### config.mk
export PLATFORM = ihp-sg13g2
export DESIGN_NAME = parser_head_builder_flat
export DESIGN_NICKNAME = d
export VERILOG_FILES = /design/src/rtl/parser_head_builder_if.sv /design/src/rtl/parser_head_builder.sv /design/src/flat_wrapper.sv
export SDC_FILE = /design/constraint.sdc
export NUM_CORES = 1
export LEC_CHECK = 0
export BUFFER_PORTS_ARGS = -buffer_cell sg13g2_buf_2
export CORE_MARGIN = 20
export CORE_UTILIZATION = 48
export CTS_CLUSTER_DIAMETER = 80
export CTS_CLUSTER_SIZE = 8
export DETAILED_ROUTE_END_ITERATION = 10
export PLACE_DENSITY = 0.75
export SLEW_MARGIN = 20
export SYNTH_ARGS = -nofsm -noshare
export SYNTH_HDL_FRONTEND = slang
export SYNTH_SLANG_ARGS = --single-unit
### constraint.sdc
create_clock -name i_clk -period 3.11 [get_ports i_clk]
set_clock_uncertainty 0.15 [all_clocks]
set_input_delay 0.622 -clock i_clk [delete_from_list [all_inputs] [get_ports i_clk]]
set_output_delay 0.622 -clock i_clk [all_outputs]
set_load 0.05 [all_outputs]
### src/rtl/parser_head_builder_if.sv
`default_nettype none
// ============================================================================
//  Module   : parser_head_builder_pkg / parser_head_builder_if
//  Purpose  : Shared layer record type and the beat-serial packet stream
//             bundle feeding the parser head builder.
//  Revision : 1.0  initial release
// ============================================================================

package parser_head_builder_pkg;
   localparam int PKG_HEAD_WIDTH = 512;
   localparam int PKG_TAG_WIDTH  = 16;
   localparam int META_WIDTH     = 64;
   localparam int NUM_OFFSETS    = 2;
   localparam int OFFSET_WIDTH   = 8;

   typedef struct packed {
      logic [PKG_HEAD_WIDTH+PKG_TAG_WIDTH-1:0]      head;
      logic [META_WIDTH-1:0]                        meta;
      logic [NUM_OFFSETS-1:0][OFFSET_WIDTH-1:0]     type_offset;
      logic [NUM_OFFSETS-1:0][OFFSET_WIDTH-1:0]     key_offset;
      logic [NUM_OFFSETS-1:0]                       key_offset_v;
      logic [OFFSET_WIDTH-1:0]                      headShift;
      logic [OFFSET_WIDTH-1:0]                      metaShift;
   } layer_info_t;
endpackage

interface parser_head_builder_if #(
   parameter int DATA_WIDTH = 256
);
   localparam int EW = $clog2(DATA_WIDTH/8);

   logic                  data_valid;
   logic [DATA_WIDTH-1:0] data;
   logic                  data_sop;
   logic                  data_eop;
   logic [EW-1:0]         data_empty;
   logic                  data_ready;

   modport master (
      output data_valid, data, data_sop, data_eop, data_empty,
      input  data_ready
   );

   modport slave (
      input  data_valid, data, data_sop, data_eop, data_empty,
      output data_ready
   );
endinterface

`default_nettype wire

### src/rtl/parser_head_builder.sv
`default_nettype none
// ============================================================================
//  Module   : parser_head_builder
//  Purpose  : Collects the first HEAD_WIDTH bits of each packet, appends a
//             per-packet tag, seeds offsets from config registers and emits
//             one layer record with a single-cycle strobe per packet.
//  Revision : 1.0  initial release
// ============================================================================

module parser_head_builder
   import parser_head_builder_pkg::*;
#(
   parameter int         DATA_WIDTH = 256,
   parameter int         HEAD_WIDTH = PKG_HEAD_WIDTH,
   parameter int         TAG_WIDTH  = PKG_TAG_WIDTH,
   parameter int         HEAD_BEATS = HEAD_WIDTH / DATA_WIDTH,
   parameter logic [3:0] CFG_BASE   = 4'hF
) (
   input  wire logic               i_clk,
   input  wire logic               i_rst,
   parser_head_builder_if.slave    io_data,
   input  wire logic               i_rule_wren,
   input  wire logic [31:0]        i_rule_addr,
   input  wire logic [31:0]        i_rule_wdata,
   output layer_info_t             o_layer_info,
   output logic                    o_layer_valid,
   output logic [15:0]             o_err_cnt
);

   localparam int CW = $clog2(HEAD_BEATS + 1);

   localparam logic [2:0] c_IDLE       = 3'd0;
   localparam logic [2:0] c_COLLECT    = 3'd1;
   localparam logic [2:0] c_EMIT       = 3'd2;
   localparam logic [2:0] c_EMIT_DRAIN = 3'd3;
   localparam logic [2:0] c_DRAIN      = 3'd4;

   logic [2:0]                                 r_state;
   logic [2:0]                                 w_next;
   logic [2:0]                                 w_base;
   logic [HEAD_WIDTH-1:0]                      r_head;
   logic [CW-1:0]                              r_beat_cnt;
   logic [TAG_WIDTH-1:0]                       r_tag;
   logic [15:0]                                r_err_cnt;
   logic [NUM_OFFSETS-1:0][OFFSET_WIDTH-1:0]   r_type_off;
   logic [NUM_OFFSETS-1:0][OFFSET_WIDTH-1:0]   r_key_off;
   logic [NUM_OFFSETS-1:0]                     r_key_v;
   logic [OFFSET_WIDTH-1:0]                    r_head_shift;
   logic [OFFSET_WIDTH-1:0]                    r_meta_shift;

   logic                  w_acc;
   logic                  w_sop;
   logic                  w_eop;
   logic                  w_start;
   logic                  w_store;
   logic                  w_err;
   logic                  w_first_done;
   logic                  w_last_slot;
   logic                  w_cfg_hit;
   logic [DATA_WIDTH-1:0] w_keep_mask;
   logic [DATA_WIDTH-1:0] w_beat;
   logic [3:0]            w_cfg_idx;
   logic                  w_unused;

   // The layer pipeline never pushes back, so the stream is only held off in reset.
   assign io_data.data_ready = ~i_rst;

   assign w_acc = io_data.data_valid & io_data.data_ready;
   assign w_sop = io_data.data_sop;
   assign w_eop = io_data.data_eop;

   // Trailing invalid bytes sit in the LSBs of the eop beat.
   assign w_keep_mask = {DATA_WIDTH{1'b1}} << {io_data.data_empty, 3'b000};
   assign w_beat      = w_eop ? (io_data.data & w_keep_mask) : io_data.data;

   // The emit states handle a concurrent beat as if already in their successor.
   assign w_base = (r_state == c_EMIT)       ? c_IDLE  :
                   (r_state == c_EMIT_DRAIN) ? c_DRAIN : r_state;

   // A sop beat always (re)starts a packet; sop outside IDLE is a framing error.
   assign w_start      = w_acc & w_sop;
   assign w_store      = w_acc & ~w_sop & (w_base == c_COLLECT);
   assign w_err        = w_acc & ((w_base == c_IDLE) ? ~w_sop : w_sop);
   assign w_first_done = w_eop | (HEAD_BEATS == 1);
   assign w_last_slot  = (r_beat_cnt == CW'(HEAD_BEATS - 1));

   assign w_cfg_hit = i_rule_wren & (i_rule_addr[31:28] == CFG_BASE);
   assign w_cfg_idx = i_rule_addr[3:0];
   assign w_unused  = &{1'b0, i_rule_addr[27:8], i_rule_wdata[31:8]};

   // FSM state register.
   always_ff @(posedge i_clk) begin
      if (i_rst) r_state <= c_IDLE;
      else       r_state <= w_next;
   end

   // FSM next-state decode.
   always_comb begin
      w_next = w_base;
      if (w_acc) begin
         if (w_sop) begin
            w_next = w_first_done ? c_EMIT : c_COLLECT;
         end else begin
            case (w_base)
               c_COLLECT: begin
                  if (w_eop)            w_next = c_EMIT;
                  else if (w_last_slot) w_next = c_EMIT_DRAIN;
               end
               c_DRAIN: if (w_eop) w_next = c_IDLE;
               default: w_next = w_base;
            endcase
         end
      end
   end

   // FSM outputs: the record is presented only while the strobe is high.
   always_comb begin
      o_layer_valid = (r_state == c_EMIT) || (r_state == c_EMIT_DRAIN);
      o_layer_info  = '0;
      if (o_layer_valid) begin
         o_layer_info.head         = {r_head, r_tag};
         o_layer_info.meta         = META_WIDTH'(r_tag);
         o_layer_info.type_offset  = r_type_off;
         o_layer_info.key_offset   = r_key_off;
         o_layer_info.key_offset_v = r_key_v;
         o_layer_info.headShift    = r_head_shift;
         o_layer_info.metaShift    = r_meta_shift;
      end
   end

   // Head assembly, tag sequencing and framing-error counting.
   always_ff @(posedge i_clk) begin
      if (i_rst) begin
         r_head     <= '0;
         r_beat_cnt <= '0;
         r_tag      <= '0;
         r_err_cnt  <= '0;
      end else begin
         if (w_start) begin
            // Clearing first leaves unfilled slots of a short packet at zero.
            r_head <= '0;
            r_head[HEAD_WIDTH-1 -: DATA_WIDTH] <= w_beat;
            r_beat_cnt <= CW'(1);
         end else if (w_store) begin
            for (int k = 0; k < HEAD_BEATS; k++) begin
               if (r_beat_cnt == CW'(k))
                  r_head[HEAD_WIDTH-1-k*DATA_WIDTH -: DATA_WIDTH] <= w_beat;
            end
            r_beat_cnt <= r_beat_cnt + CW'(1);
         end
         if (o_layer_valid)
            r_tag <= r_tag + TAG_WIDTH'(1);
         if (w_err && (r_err_cnt != 16'hFFFF))
            r_err_cnt <= r_err_cnt + 16'd1;
      end
   end

   // Configuration register writes; unknown classes and indices are dropped.
   always_ff @(posedge i_clk) begin
      if (i_rst) begin
         r_type_off   <= '0;
         r_key_off    <= '0;
         r_key_v      <= '0;
         r_head_shift <= '0;
         r_meta_shift <= '0;
      end else if (w_cfg_hit) begin
         case (i_rule_addr[7:4])
            4'd0: for (int n = 0; n < NUM_OFFSETS; n++)
                     if (w_cfg_idx == 4'(n)) r_type_off[n] <= i_rule_wdata[7:0];
            4'd1: for (int n = 0; n < NUM_OFFSETS; n++)
                     if (w_cfg_idx == 4'(n)) r_key_off[n] <= i_rule_wdata[7:0];
            4'd2: for (int n = 0; n < NUM_OFFSETS; n++)
                     if (w_cfg_idx == 4'(n)) r_key_v[n] <= i_rule_wdata[0];
            4'd3: r_head_shift <= i_rule_wdata[7:0];
            4'd4: r_meta_shift <= i_rule_wdata[7:0];
            default: ;
         endcase
      end
   end

   assign o_err_cnt = r_err_cnt;

endmodule

`default_nettype wire

### src/flat_wrapper.sv
// flat-port wrapper written by rule: the top's interface ports become plain ports
module parser_head_builder_flat import parser_head_builder_pkg::*;
#(
   parameter int         DATA_WIDTH = 256,
   parameter int         HEAD_WIDTH = PKG_HEAD_WIDTH,
   parameter int         TAG_WIDTH  = PKG_TAG_WIDTH,
   parameter int         HEAD_BEATS = HEAD_WIDTH / DATA_WIDTH,
   parameter logic [3:0] CFG_BASE   = 4'hF
)
  (i_clk, i_rst, i_rule_wren, i_rule_addr, i_rule_wdata, o_layer_info, o_layer_valid, o_err_cnt, io_data_data_valid, io_data_data, io_data_data_sop, io_data_data_eop, io_data_data_empty, io_data_data_ready);
  parser_head_builder_if #(.DATA_WIDTH(DATA_WIDTH)) io_data_i ();
  input  wire logic i_clk;
  input  wire logic i_rst;
  input  wire logic i_rule_wren;
  input  wire logic [31:0] i_rule_addr;
  input  wire logic [31:0] i_rule_wdata;
  output layer_info_t o_layer_info;
  output logic o_layer_valid;
  output logic [15:0] o_err_cnt;
  input wire logic [$bits(io_data_i.data_valid)-1:0] io_data_data_valid;
  input wire logic [$bits(io_data_i.data)-1:0] io_data_data;
  input wire logic [$bits(io_data_i.data_sop)-1:0] io_data_data_sop;
  input wire logic [$bits(io_data_i.data_eop)-1:0] io_data_data_eop;
  input wire logic [$bits(io_data_i.data_empty)-1:0] io_data_data_empty;
  output wire logic [$bits(io_data_i.data_ready)-1:0] io_data_data_ready;
  assign io_data_i.data_valid = io_data_data_valid;
  assign io_data_i.data = io_data_data;
  assign io_data_i.data_sop = io_data_data_sop;
  assign io_data_i.data_eop = io_data_data_eop;
  assign io_data_i.data_empty = io_data_data_empty;
  assign io_data_data_ready = io_data_i.data_ready;
  parser_head_builder #(.DATA_WIDTH(DATA_WIDTH), .HEAD_WIDTH(HEAD_WIDTH), .TAG_WIDTH(TAG_WIDTH), .HEAD_BEATS(HEAD_BEATS), .CFG_BASE(CFG_BASE)) u_core (.i_clk(i_clk), .i_rst(i_rst), .io_data(io_data_i), .i_rule_wren(i_rule_wren), .i_rule_addr(i_rule_addr), .i_rule_wdata(i_rule_wdata), .o_layer_info(o_layer_info), .o_layer_valid(o_layer_valid), .o_err_cnt(o_err_cnt));
endmodule
### ihp-sg13g2_excerpts/config.mk
# From ihp-sg13g2/config.mk (excerpt)
# The design's config.mk overrides what is set with ?=.
export DONT_USE_CELLS += \
sg13g2_lgcp_1 \
sg13g2_sighold \
sg13g2_slgcp_1 \
sg13g2_dfrbp_2
export MIN_ROUTING_LAYER    ?= Metal2
export MAX_ROUTING_LAYER    ?= Metal5
### ihp-sg13g2_excerpts/tech.lef
# From ihp-sg13g2/lef/sg13g2_tech.lef (excerpt)
LAYER Metal1
  TYPE ROUTING ;
  DIRECTION HORIZONTAL ;
  PITCH 0.42 ;
  WIDTH 0.16 ;
END Metal1
LAYER Metal2
  TYPE ROUTING ;
  DIRECTION VERTICAL ;
  PITCH 0.48 ;
  WIDTH 0.20 ;
END Metal2
LAYER Metal3
  TYPE ROUTING ;
  DIRECTION HORIZONTAL ;
  PITCH 0.42 ;
  WIDTH 0.20 ;
END Metal3
LAYER Metal4
  TYPE ROUTING ;
  DIRECTION VERTICAL ;
  PITCH 0.48 ;
  WIDTH 0.20 ;
END Metal4
LAYER Metal5
  TYPE ROUTING ;
  DIRECTION HORIZONTAL ;
  PITCH 0.42 ;
  WIDTH 0.20 ;
END Metal5
# From ihp-sg13g2/lef/sg13g2_stdcell.lef (excerpt)
SITE CoreSite
  CLASS CORE ;
  SIZE 0.48 BY 3.78 ;
END CoreSite
### ihp-sg13g2_excerpts/setRC.tcl
# From ihp-sg13g2/setRC.tcl (excerpt)
# Resistance in kohm and capacitance in pF, per um of wire. Final timing uses extracted values instead.
set_layer_rc -layer Metal2 -resistance 2.53519E-03 -capacitance 1.69121E-04
set_layer_rc -layer Metal3 -resistance 1.54329E-03 -capacitance 1.82832E-04
set_layer_rc -layer Metal4 -resistance 6.31424E-04 -capacitance 1.66454E-04
set_layer_rc -layer Metal5 -resistance 6.84051E-04 -capacitance 8.57431E-05
set_wire_rc -signal -resistance 2.07259E-03 -capacitance 1.73072E-04
set_wire_rc -clock -resistance 2.48603E-03 -capacitance 1.44812E-04
### ihp-sg13g2_excerpts/cells.lib
/* Excerpt of the cell library that the flow read, with its values unchanged. Cells: for some kinds
   of gate, the type with the most instances after synthesis. It also covers part of the worst setup
   path after layout. Some of that path's arcs have their delay table, with only the index points
   near the path's slews and loads. Further tables are examples, with their first few index points
   only. Other cells, attributes and tables are omitted. */
/* ihp-sg13g2/lib/sg13g2_stdcell_typ_1p20V_25C.lib */
library (sg13g2_stdcell_typ_1p20V_25C) {
  delay_model : table_lookup;
  capacitive_load_unit (1,pf);
  leakage_power_unit : "1pW";
  time_unit : "1ns";
  voltage_unit : "1V";
  input_threshold_pct_fall : 50;
  input_threshold_pct_rise : 50;
  nom_temperature : 25;
  nom_voltage : 1.2;
  output_threshold_pct_fall : 50;
  output_threshold_pct_rise : 50;
  slew_lower_threshold_pct_fall : 20;
  slew_lower_threshold_pct_rise : 20;
  slew_upper_threshold_pct_fall : 80;
  slew_upper_threshold_pct_rise : 80;
  operating_conditions (sg13g2_stdcell_typ_1p20V_25C) {
    process : 1;
    temperature : 25;
    voltage : 1.2;
  }
  lu_table_template (TIMING_DELAY_7x7ds1) {
    variable_1 : input_net_transition;
    variable_2 : total_output_net_capacitance;
  }
  power_lut_template (passive_POWER_7x1ds1) {
    variable_1 : input_transition_time;
  }
  cell (sg13g2_a21oi_1) {
    area : 9.072;
    cell_leakage_power : 114.477;
    pin (Y) {
      direction : "output";
      function : "!((A1*A2)+B1)";
      max_capacitance : 0.3;
    }
    pin (A1) {
      direction : "input";
      capacitance : 0.00301392;
      rise_capacitance : 0.00298592;
      fall_capacitance : 0.00304192;
    }
    pin (A2) {
      direction : "input";
      capacitance : 0.00304949;
      rise_capacitance : 0.00309582;
      fall_capacitance : 0.00300316;
    }
    pin (B1) {
      direction : "input";
      capacitance : 0.00287829;
      rise_capacitance : 0.0029488;
      fall_capacitance : 0.00280779;
    }
  }
  cell (sg13g2_and2_1) {
    area : 9.072;
    cell_leakage_power : 137.61;
    pin (X) {
      direction : "output";
      function : "(A*B)";
      max_capacitance : 0.3;
    }
    pin (A) {
      direction : "input";
      capacitance : 0.00254256;
      rise_capacitance : 0.00254437;
      fall_capacitance : 0.00254074;
    }
    pin (B) {
      direction : "input";
      capacitance : 0.00253612;
      rise_capacitance : 0.0025895;
      fall_capacitance : 0.00248274;
    }
  }
  cell (sg13g2_buf_1) {
    area : 7.2576;
    pin (X) {
      direction : "output";
      function : "A";
      max_capacitance : 0.3;
      timing () {
        related_pin : "A";
        timing_sense : positive_unate;
        timing_type : combinational;
        cell_rise (TIMING_DELAY_7x7ds1) {
          index_1 ("0.0186, 0.0966, 0.174");
          index_2 ("0.0234, 0.039");
          values ( \
            "0.115315, 0.158891", \
            "0.149228, 0.192875", \
            "0.170779, 0.214343" \
          );
        }
      }
    }
    pin (A) {
      direction : "input";
      capacitance : 0.00226339;
      rise_capacitance : 0.00229273;
      fall_capacitance : 0.00223405;
    }
  }
  cell (sg13g2_dfrbpq_1) {
    area : 48.9888;
    cell_leakage_power : 510.516;
    pin (Q) {
      direction : "output";
      function : "IQ";
      max_capacitance : 0.3;
      timing () {
        related_pin : "CLK";
        timing_sense : non_unate;
        timing_type : rising_edge;
        cell_rise (TIMING_DELAY_7x7ds1) {
          index_1 ("0.0186, 0.0966, 0.174");
          index_2 ("0.001, 0.0234, 0.039, 0.0648");
          values ( \
            "0.156312, 0.221556, 0.264872, 0.336742", \
            "0.193883, 0.259702, 0.303134, 0.374646", \
            "0.219552, 0.28525, 0.328671, 0.400172" \
          );
        }
      }
    }
    pin (CLK) {
      direction : "input";
      capacitance : 0.00276968;
      rise_capacitance : 0.00296935;
      fall_capacitance : 0.00253673;
      internal_power () {
        rise_power (passive_POWER_7x1ds1) {
          index_1 ("0.0186, 0.0966, 0.174");
          values ( \
            "0.0110468, 0.0106605, 0.0106869" \
          );
        }
      }
    }
    pin (D) {
      direction : "input";
      capacitance : 0.00141962;
      rise_capacitance : 0.00140953;
      fall_capacitance : 0.00142972;
    }
    pin (RESET_B) {
      direction : "input";
      capacitance : 0.00508666;
      rise_capacitance : 0.00509659;
      fall_capacitance : 0.00507838;
    }
    ff (IQ,IQN) {
      clear : "RESET_B'";
      clocked_on : "CLK";
      next_state : "D";
    }
  }
  cell (sg13g2_inv_4) {
    area : 10.8864;
    pin (Y) {
      direction : "output";
      function : "!(A)";
      max_capacitance : 1.2;
      timing () {
        related_pin : "A";
        timing_sense : negative_unate;
        timing_type : combinational;
        cell_rise (TIMING_DELAY_7x7ds1) {
          index_1 ("0.174, 0.3294, 0.6408");
          index_2 ("0.0936, 0.156, 0.2592");
          values ( \
            "0.16034, 0.210845, 0.285806", \
            "0.212193, 0.275806, 0.363018", \
            "0.287164, 0.373185, 0.487323" \
          );
        }
      }
    }
    pin (A) {
      direction : "input";
      capacitance : 0.0112211;
      rise_capacitance : 0.0114223;
      fall_capacitance : 0.0110198;
    }
  }
  cell (sg13g2_nand2_1) {
    area : 7.2576;
    cell_leakage_power : 81.2456;
    pin (Y) {
      direction : "output";
      function : "!(A*B)";
      max_capacitance : 0.3;
    }
    pin (A) {
      direction : "input";
      capacitance : 0.00288593;
      rise_capacitance : 0.00292764;
      fall_capacitance : 0.00284422;
    }
    pin (B) {
      direction : "input";
      capacitance : 0.00297812;
      rise_capacitance : 0.00309603;
      fall_capacitance : 0.0028602;
    }
  }
  cell (sg13g2_nand2b_1) {
    area : 9.072;
    pin (Y) {
      direction : "output";
      function : "!(!A_N*B)";
      max_capacitance : 0.3;
      timing () {
        related_pin : "B";
        timing_sense : negative_unate;
        timing_type : combinational;
        cell_fall (TIMING_DELAY_7x7ds1) {
          index_1 ("0.0186, 0.0966, 0.174, 0.3294");
          index_2 ("0.0234, 0.039, 0.0648");
          values ( \
            "0.132506, 0.196462, 0.302053", \
            "0.167966, 0.232847, 0.338875", \
            "0.198831, 0.266945, 0.37446", \
            "0.24977, 0.326231, 0.441276" \
          );
        }
      }
    }
    pin (A_N) {
      direction : "input";
      capacitance : 0.00224218;
      rise_capacitance : 0.0022721;
      fall_capacitance : 0.00221226;
    }
    pin (B) {
      direction : "input";
      capacitance : 0.00302537;
      rise_capacitance : 0.00314371;
      fall_capacitance : 0.00290704;
    }
  }
}
Word level (Yosys, flattened, before mapping)
Index checks and enable logic that the tools add are counted.
{"block": "totals", "output_inout_bits": 660, "wordCells": 77, "input_bits": 331, "regBits": 599}
{"block": "op_classes", "eq_ne": 12, "n_reduce_logical": 19, "bitwise": 9, "n_shift": 1, "muxes": 18, "addsub": 3}
{"op": "$mux W512", "n": 2}
{"op": "$mux W256", "n": 3}
{"op": "$mux W642", "n": 1}
{"op": "$and A256 B256 Y256", "n": 1}
{"op": "$shl A256 B8 Y256 const A", "n": 1}
{"op": "$add A16 B1 Y16 const B", "n": 2}
{"op": "$mux W3", "n": 7}
{"op": "$reduce_and A3 Y1", "n": 6}
{"op": "$ne A16 B16 Y1 const B", "n": 1}
{"op": "$eq A4 B1 Y1 const B", "n": 2}
{"op": "$eq A4 B2 Y1 const B", "n": 2}
{"op": "$logic_not A4 Y1", "n": 2}
{"op": "$reduce_and A2 Y1", "n": 4}
{"op": "$and A1 B1 Y1", "n": 6}
{"op": "$eq A3 B2 Y1 const B", "n": 2}
{"op": "$pmux W3 S2", "n": 1}
{"op": "$eq A4 B3 Y1 const B", "n": 1}
{"op": "$eq A4 B4 Y1 const B", "n": 1}
{"op": "$reduce_bool A2 Y1", "n": 2}
{"op": "$eq A3 B1 Y1 const B", "n": 1}
{"op": "$eq A3 B3 Y1 const B", "n": 1}
{"op": "$logic_not A3 Y1", "n": 1}
{"op": "$mux W1", "n": 3}
{"op": "$add A2 B1 Y2 const B", "n": 1}
{"op": "other kinds (7)", "n": 8}

Depth between registers and ports, before layout
{"block": "logic_depth", "word_depth": 8, "depth_mapped": 10, "mapped_depth_nobuf": 5}

Worst setup path before layout
OpenSTA, ideal clock, no wires.
{"block": "synth_timing", "path_type": "flip-flop to output port", "start": "register u_core.r_state[2]", "end": "output port o_layer_info[119] (netlist name)", "setup_slack_ps": 1165, "path_stages_with_launch": 8, "required_time_ps": 2338, "arrival_time_ps": 1173, "path_cell_list": "dfrbpq_1 -> buf_16 -> nand2b_1 -> inv_1 -> buf_2 -> buf_1 -> and2_1 -> buf_1"}
{"item": "start: declaration", "line_no": "parser_head_builder.sv:38", "source": "logic [2:0] r_state;"}
{"item": "start signal: assignment", "line_no": "parser_head_builder.sv:93", "source": "if (i_rst) r_state <= c_IDLE;"}
{"item": "start signal: assignment", "line_no": "parser_head_builder.sv:94", "source": "else r_state <= w_next;"}
{"item": "end: declaration", "line_no": "flat_wrapper.sv:17", "source": "output layer_info_t o_layer_info;"}

Use of the excerpt's cells after synthesis
{"cell_type": "nand2_1", "n": 831, "total_area_um2": 6031.1}
{"cell_type": "dfrbpq_1", "n": 599, "total_area_um2": 29344.3}
{"cell_type": "and2_1", "n": 587, "total_area_um2": 5325.3}
{"cell_type": "a21oi_1", "n": 577, "total_area_um2": 5234.5}
{"cell_type": "buf_1", "n": 172, "total_area_um2": 1248.3}
{"cell_type": "nand2b_1", "n": 13, "total_area_um2": 117.9}
{"cell_type": "other types (33)", "n": 846, "total_area_um2": 10000.9}
{"cell_type": "all cells", "n": 3625, "total_area_um2": 57302.3}

Worst setup path after layout, arc by arc
With extracted wires. A load is pins plus wire; the timer also models wire resistance, so a delay can differ from the table's value at that load.
{"block": "layout_launch", "path_type": "flip-flop to output port", "launch_clk_at_ns": 0.3372}
{"cell_type": "dfrbpq_1", "arc": "CLK->Q", "edges": "rise->rise", "input_wire_delay_ns": 0.0000, "input_transition_ns": 0.0252, "fanout": 5, "load_cap_pF": 0.0295, "cell_delay_ns": 0.2415, "out_arrival_ns": 0.5786}
{"cell_type": "nand2b_1", "arc": "B->Y", "edges": "rise->fall", "input_wire_delay_ns": 0.0006, "input_transition_ns": 0.1253, "fanout": 3, "load_cap_pF": 0.0312, "cell_delay_ns": 0.2121, "out_arrival_ns": 0.7913}
{"cell_type": "inv_4", "arc": "A->Y", "edges": "fall->rise", "input_wire_delay_ns": 0.0002, "input_transition_ns": 0.1908, "fanout": 8, "load_cap_pF": 0.0995, "cell_delay_ns": 0.1693, "out_arrival_ns": 0.9609}
{"cell_type": "buf_8", "arc": "A->X", "edges": "rise->rise", "input_wire_delay_ns": 0.0019, "input_transition_ns": 0.1345, "fanout": 6, "load_cap_pF": 0.1126, "cell_delay_ns": 0.1440, "out_arrival_ns": 1.1068}
{"cell_type": "buf_2", "arc": "A->X", "edges": "rise->rise", "input_wire_delay_ns": 0.0118, "input_transition_ns": 0.0753, "fanout": 2, "load_cap_pF": 0.0078, "cell_delay_ns": 0.0938, "out_arrival_ns": 1.2124}
{"cell_type": "buf_1", "arc": "A->X", "edges": "rise->rise", "input_wire_delay_ns": 0.0000, "input_transition_ns": 0.0296, "fanout": 8, "load_cap_pF": 0.0317, "cell_delay_ns": 0.1429, "out_arrival_ns": 1.3553}
{"cell_type": "buf_2", "arc": "A->X", "edges": "rise->rise", "input_wire_delay_ns": 0.0006, "input_transition_ns": 0.1348, "fanout": 1, "load_cap_pF": 0.0035, "cell_delay_ns": 0.1094, "out_arrival_ns": 1.4653}
{"cell_type": "buf_1", "arc": "A->X", "edges": "rise->rise", "input_wire_delay_ns": 0.0000, "input_transition_ns": 0.0251, "fanout": 8, "load_cap_pF": 0.0281, "cell_delay_ns": 0.1313, "out_arrival_ns": 1.5966}
{"cell_type": "buf_1", "arc": "A->X", "edges": "rise->rise", "input_wire_delay_ns": 0.0001, "input_transition_ns": 0.1204, "fanout": 8, "load_cap_pF": 0.0261, "cell_delay_ns": 0.1633, "out_arrival_ns": 1.7600}
{"cell_type": "and2_1", "arc": "B->X", "edges": "rise->rise", "input_wire_delay_ns": 0.0002, "input_transition_ns": 0.1127, "fanout": 1, "load_cap_pF": 0.0043, "cell_delay_ns": 0.1166, "out_arrival_ns": 1.8767}
{"cell_type": "buf_2", "arc": "A->X", "edges": "rise->rise", "input_wire_delay_ns": 0.0000, "input_transition_ns": 0.0328, "fanout": 1, "load_cap_pF": 0.0544, "cell_delay_ns": 0.1431, "out_arrival_ns": 2.0199}
{"block": "layout_capture", "arrival_time_ns": 2.0210, "required_time_ns": 2.3380, "setup_slack_ns": 0.3170}

==> impl_metrics.ini <==
[routing]
vias_per_cell = 5.570
drt_wl_total_mm = 166.3
ant_nets = 0
dr.pass1.iters = 5
wire_per_inst_um = 31.33
drt_iter0_markers = 1943
drc = 0
vias = 29561

[final_layout]
area_growth_pct = 26.78
drive_gt1_share_pct = 19.97
stdcell_count = 5307
fin_area_mm2 = 0.07265
nNetsFinal = 5633
antenna_cells = 0

[global_routing]
gr-usage-all-layers_pct = 13.99
grt_max_degree = 17
grt_overflow = 0
grt_first_pass_wirelength_mm = 235.3
grt_pass1_vias = 29422
antenna_found_initial = 1

[floorplan]
start_util_pct = 48.81
rows = 90
die_w_um = 385.5
taps = 0
dieArea_mm2 = 0.1486
core_mm2 = 0.1174
die_h_um = 385.5
num_io_pins = 991

[critical_path]
crit_chain = nand2b_1, inv_4, buf_8, buf_2, buf_1, buf_2, buf_1, buf_1, and2_1, buf_2
cp-end-kind = output port
reg2reg_setup_slack_ps = 1100
critPathRequiredTime_ps = 2340
cp_slowest_stage_delay_ps = 240
critPathBufInv = 8
cp_slowest_cell = dfrbpq_1
reg2reg_from = u_core.r_state[2]
critPathKind = flip-flop to output port
regToRegEndpoint = u_core.r_head[142]
path_max_fanout = 8
reg2reg_depth = 10
crit_family = buffers and inverters
cp-start-kind = flip-flop
worstPathArrival_ps = 2020

[cts]
root_buffer = buf_16
cts_buffers = 93
clkSinkCount = 599
cts_setup_buffers = 0
clock_path_buffers = 3
h-tree-depth = 4
cts_hold_buf = 0
cts_tree = done
clkTransAtPathRegs_ps = 30
clock_latency_ps = 340

[hold_path]
hold_start = u_core.r_head[215]
min_path_type = flip-flop to flip-flop
hold_depth = 2
hold_end = u_core.r_head[215]

[run_status]
violations = fanout limit
status = complete, but fails checks

[placed_design]
placed_cells = 5207
place_congestion = 0.6410
dp_hpwl_mm = 139.0
port_buffers = 898
place_area_mm2 = 0.06819

[timing]
min_period_ps = 2793
fanout_violations = 1
max_freq_ghz = 0.3580
worstMarginPinSlew_ps = 614.1
whs_ps = 137.8
slew_headroom_pct = 75.51
slew_viol_final = 0
setup-tns-final_ps = 0
final-hold-violation-count = 0
setup_viol = 0
grt_setup_unrepaired = false
layout_worst_path_cycle_share_pct = 89.81

[power]
irDropWorstVdd_v = 0.004643
powerDensity_mw_per_mm2 = 254.8
fin_total_pwr_w = 0.01851
p_leak_nw = 3191

[synthesis]
ys_ff_latch = 599
yosysWarnings = 1
syn_inst = 3625
synth_area_per_cell_um2 = 15.81
yosysUniqueCellTypes = 39
synth-main-ff-cell = dfrbpq_1
syn-cell-area_mm2 = 0.05730
ys_seq_area_share_pct = 51.21

[job]
cap_viol_max_count = 0
==> worst max path at each step <==
stage,start,to,slack [ps],depth (start not counted)
6_report,u_core.r_state[1],o_layer_info[586],320,10
5_1_grt,u_core.r_state[1],o_layer_info[586],30,10
4_1_cts,u_core.r_state[1],o_layer_info[559],120,10
3_5_place_dp,u_core.r_state[1],o_layer_info[559],350,10
3_3_place_gp,i_rst,u_core.r_head[350],630,8
2_1_floorplan,u_core.r_state[2],o_layer_info[119],1170,7
==> area by class of cell <==
type,count,area [um2]
Fill cell,6231,44760
Sequential cell,599,29340
Multi-Input combinational cell,2583,22280
Timing Repair Buffer,1358,11750
Tie cell,647,4696
Clock buffer,98,4445
Inverter,20,116.1
Clock inverter,2,12.70
==> Yosys cell counts, types with 15 or more instances <==
| cell type | n | share of area [%] |
|---|---|---|
| buf_8 | 78 | 3.2 |
| nor3_1 | 16 | 0.25 |
| nor2b_1 | 109 | 1.7 |
| nand3_1 | 307 | 4.9 |
| inv_1 | 19 | 0.18 |
| dfrbpq_1 | 599 | 51 |
| and2_1 | 587 | 9.3 |
| a21oi_1 | 577 | 9.1 |
| nand2_1 | 831 | 11 |
| nand4_1 | 15 | 0.28 |
| buf_16 | 17 | 1.3 |
| buf_4 | 54 | 1.4 |
| buf_2 | 100 | 1.6 |
| buf_1 | 172 | 2.2 |
| nor2_1 | 40 | 0.51 |
==> routing by layer <==
layer	wire length, um	vias to the layer above	track usage [%]
Metal1	-	14880	-
Metal2	85180	13762	34.41
Metal3	73280	905	22.22
Metal4	7528	14	0.5376
Metal5	273	-	0.03427
==> worst register-to-register path, delay by kind of cell, from the launching register on <==
kind / cells / stage delay, ps
compound gates: 1 / 70
buf+inv: 5 / 920
flops: 1 / 170
simple gates: 4 / 580
==> power breakdown <==
part / internal (W) / total [W] / switching, W
clock: 0.00458 / 0.00695 / 0.00237
combinational: 0.000272 / 0.000925 / 0.000653
sequential: 0.0106 / 0.0106 / 0.0000511
==> registers in the layout, summed over array words and instances, names as in the netlist <==
name                 cells
u_core.r_meta_shift      8
u_core.r_tag            16
u_core.r_key_off        16
u_core.o_err_cnt        16
u_core.r_beat_cnt        2
u_core.r_head          512
u_core.r_type_off       16
u_core.r_key_v           2
u_core.r_state           3
u_core.r_head_shift      8
==> logic make-up after synthesis <==
| kind of cell | share of synthesized area, % |
|---|---|
| flops | 51.21 |
| other cells | 0.02533 |
| buf+inv | 9.879 |
| compound gates | 9.537 |
| xor+xnor | 0.5573 |
| simple gates | 28.38 |
| mux | 0.4116 |
==> stage by stage <==
step,worst slack (ps),utilization [%]
after CTS,118.8,61.87
after global placement,633.2,58.05
final,317.0,61.88
after global routing,27.60,61.88
after floorplan,1165,-
after detailed placement,347.0,58.07
==> placed cells by master (no fill, tap or decap), types with 16 or more instances in the layout <==
cell type  synthesis  final
a21oi_1          577    577
and2_1           587    587
buf_1            172    412
buf_16            17     98
buf_2            100    928
dfrbpq_1         599    599
inv_1             19     19
nand2_1          831    831
nand3_1          307    307
nor2_1            40     40
nor2b_1          109    109
nor3_1            16     16
tiehi              1    599
tielo              1     48
==> what timing repair did <==
item,CTS,global route
setup endpoints to repair,8,8
gates resized for setup,1,1
pin swaps,0,0
(Power assumes the default switching activity.)
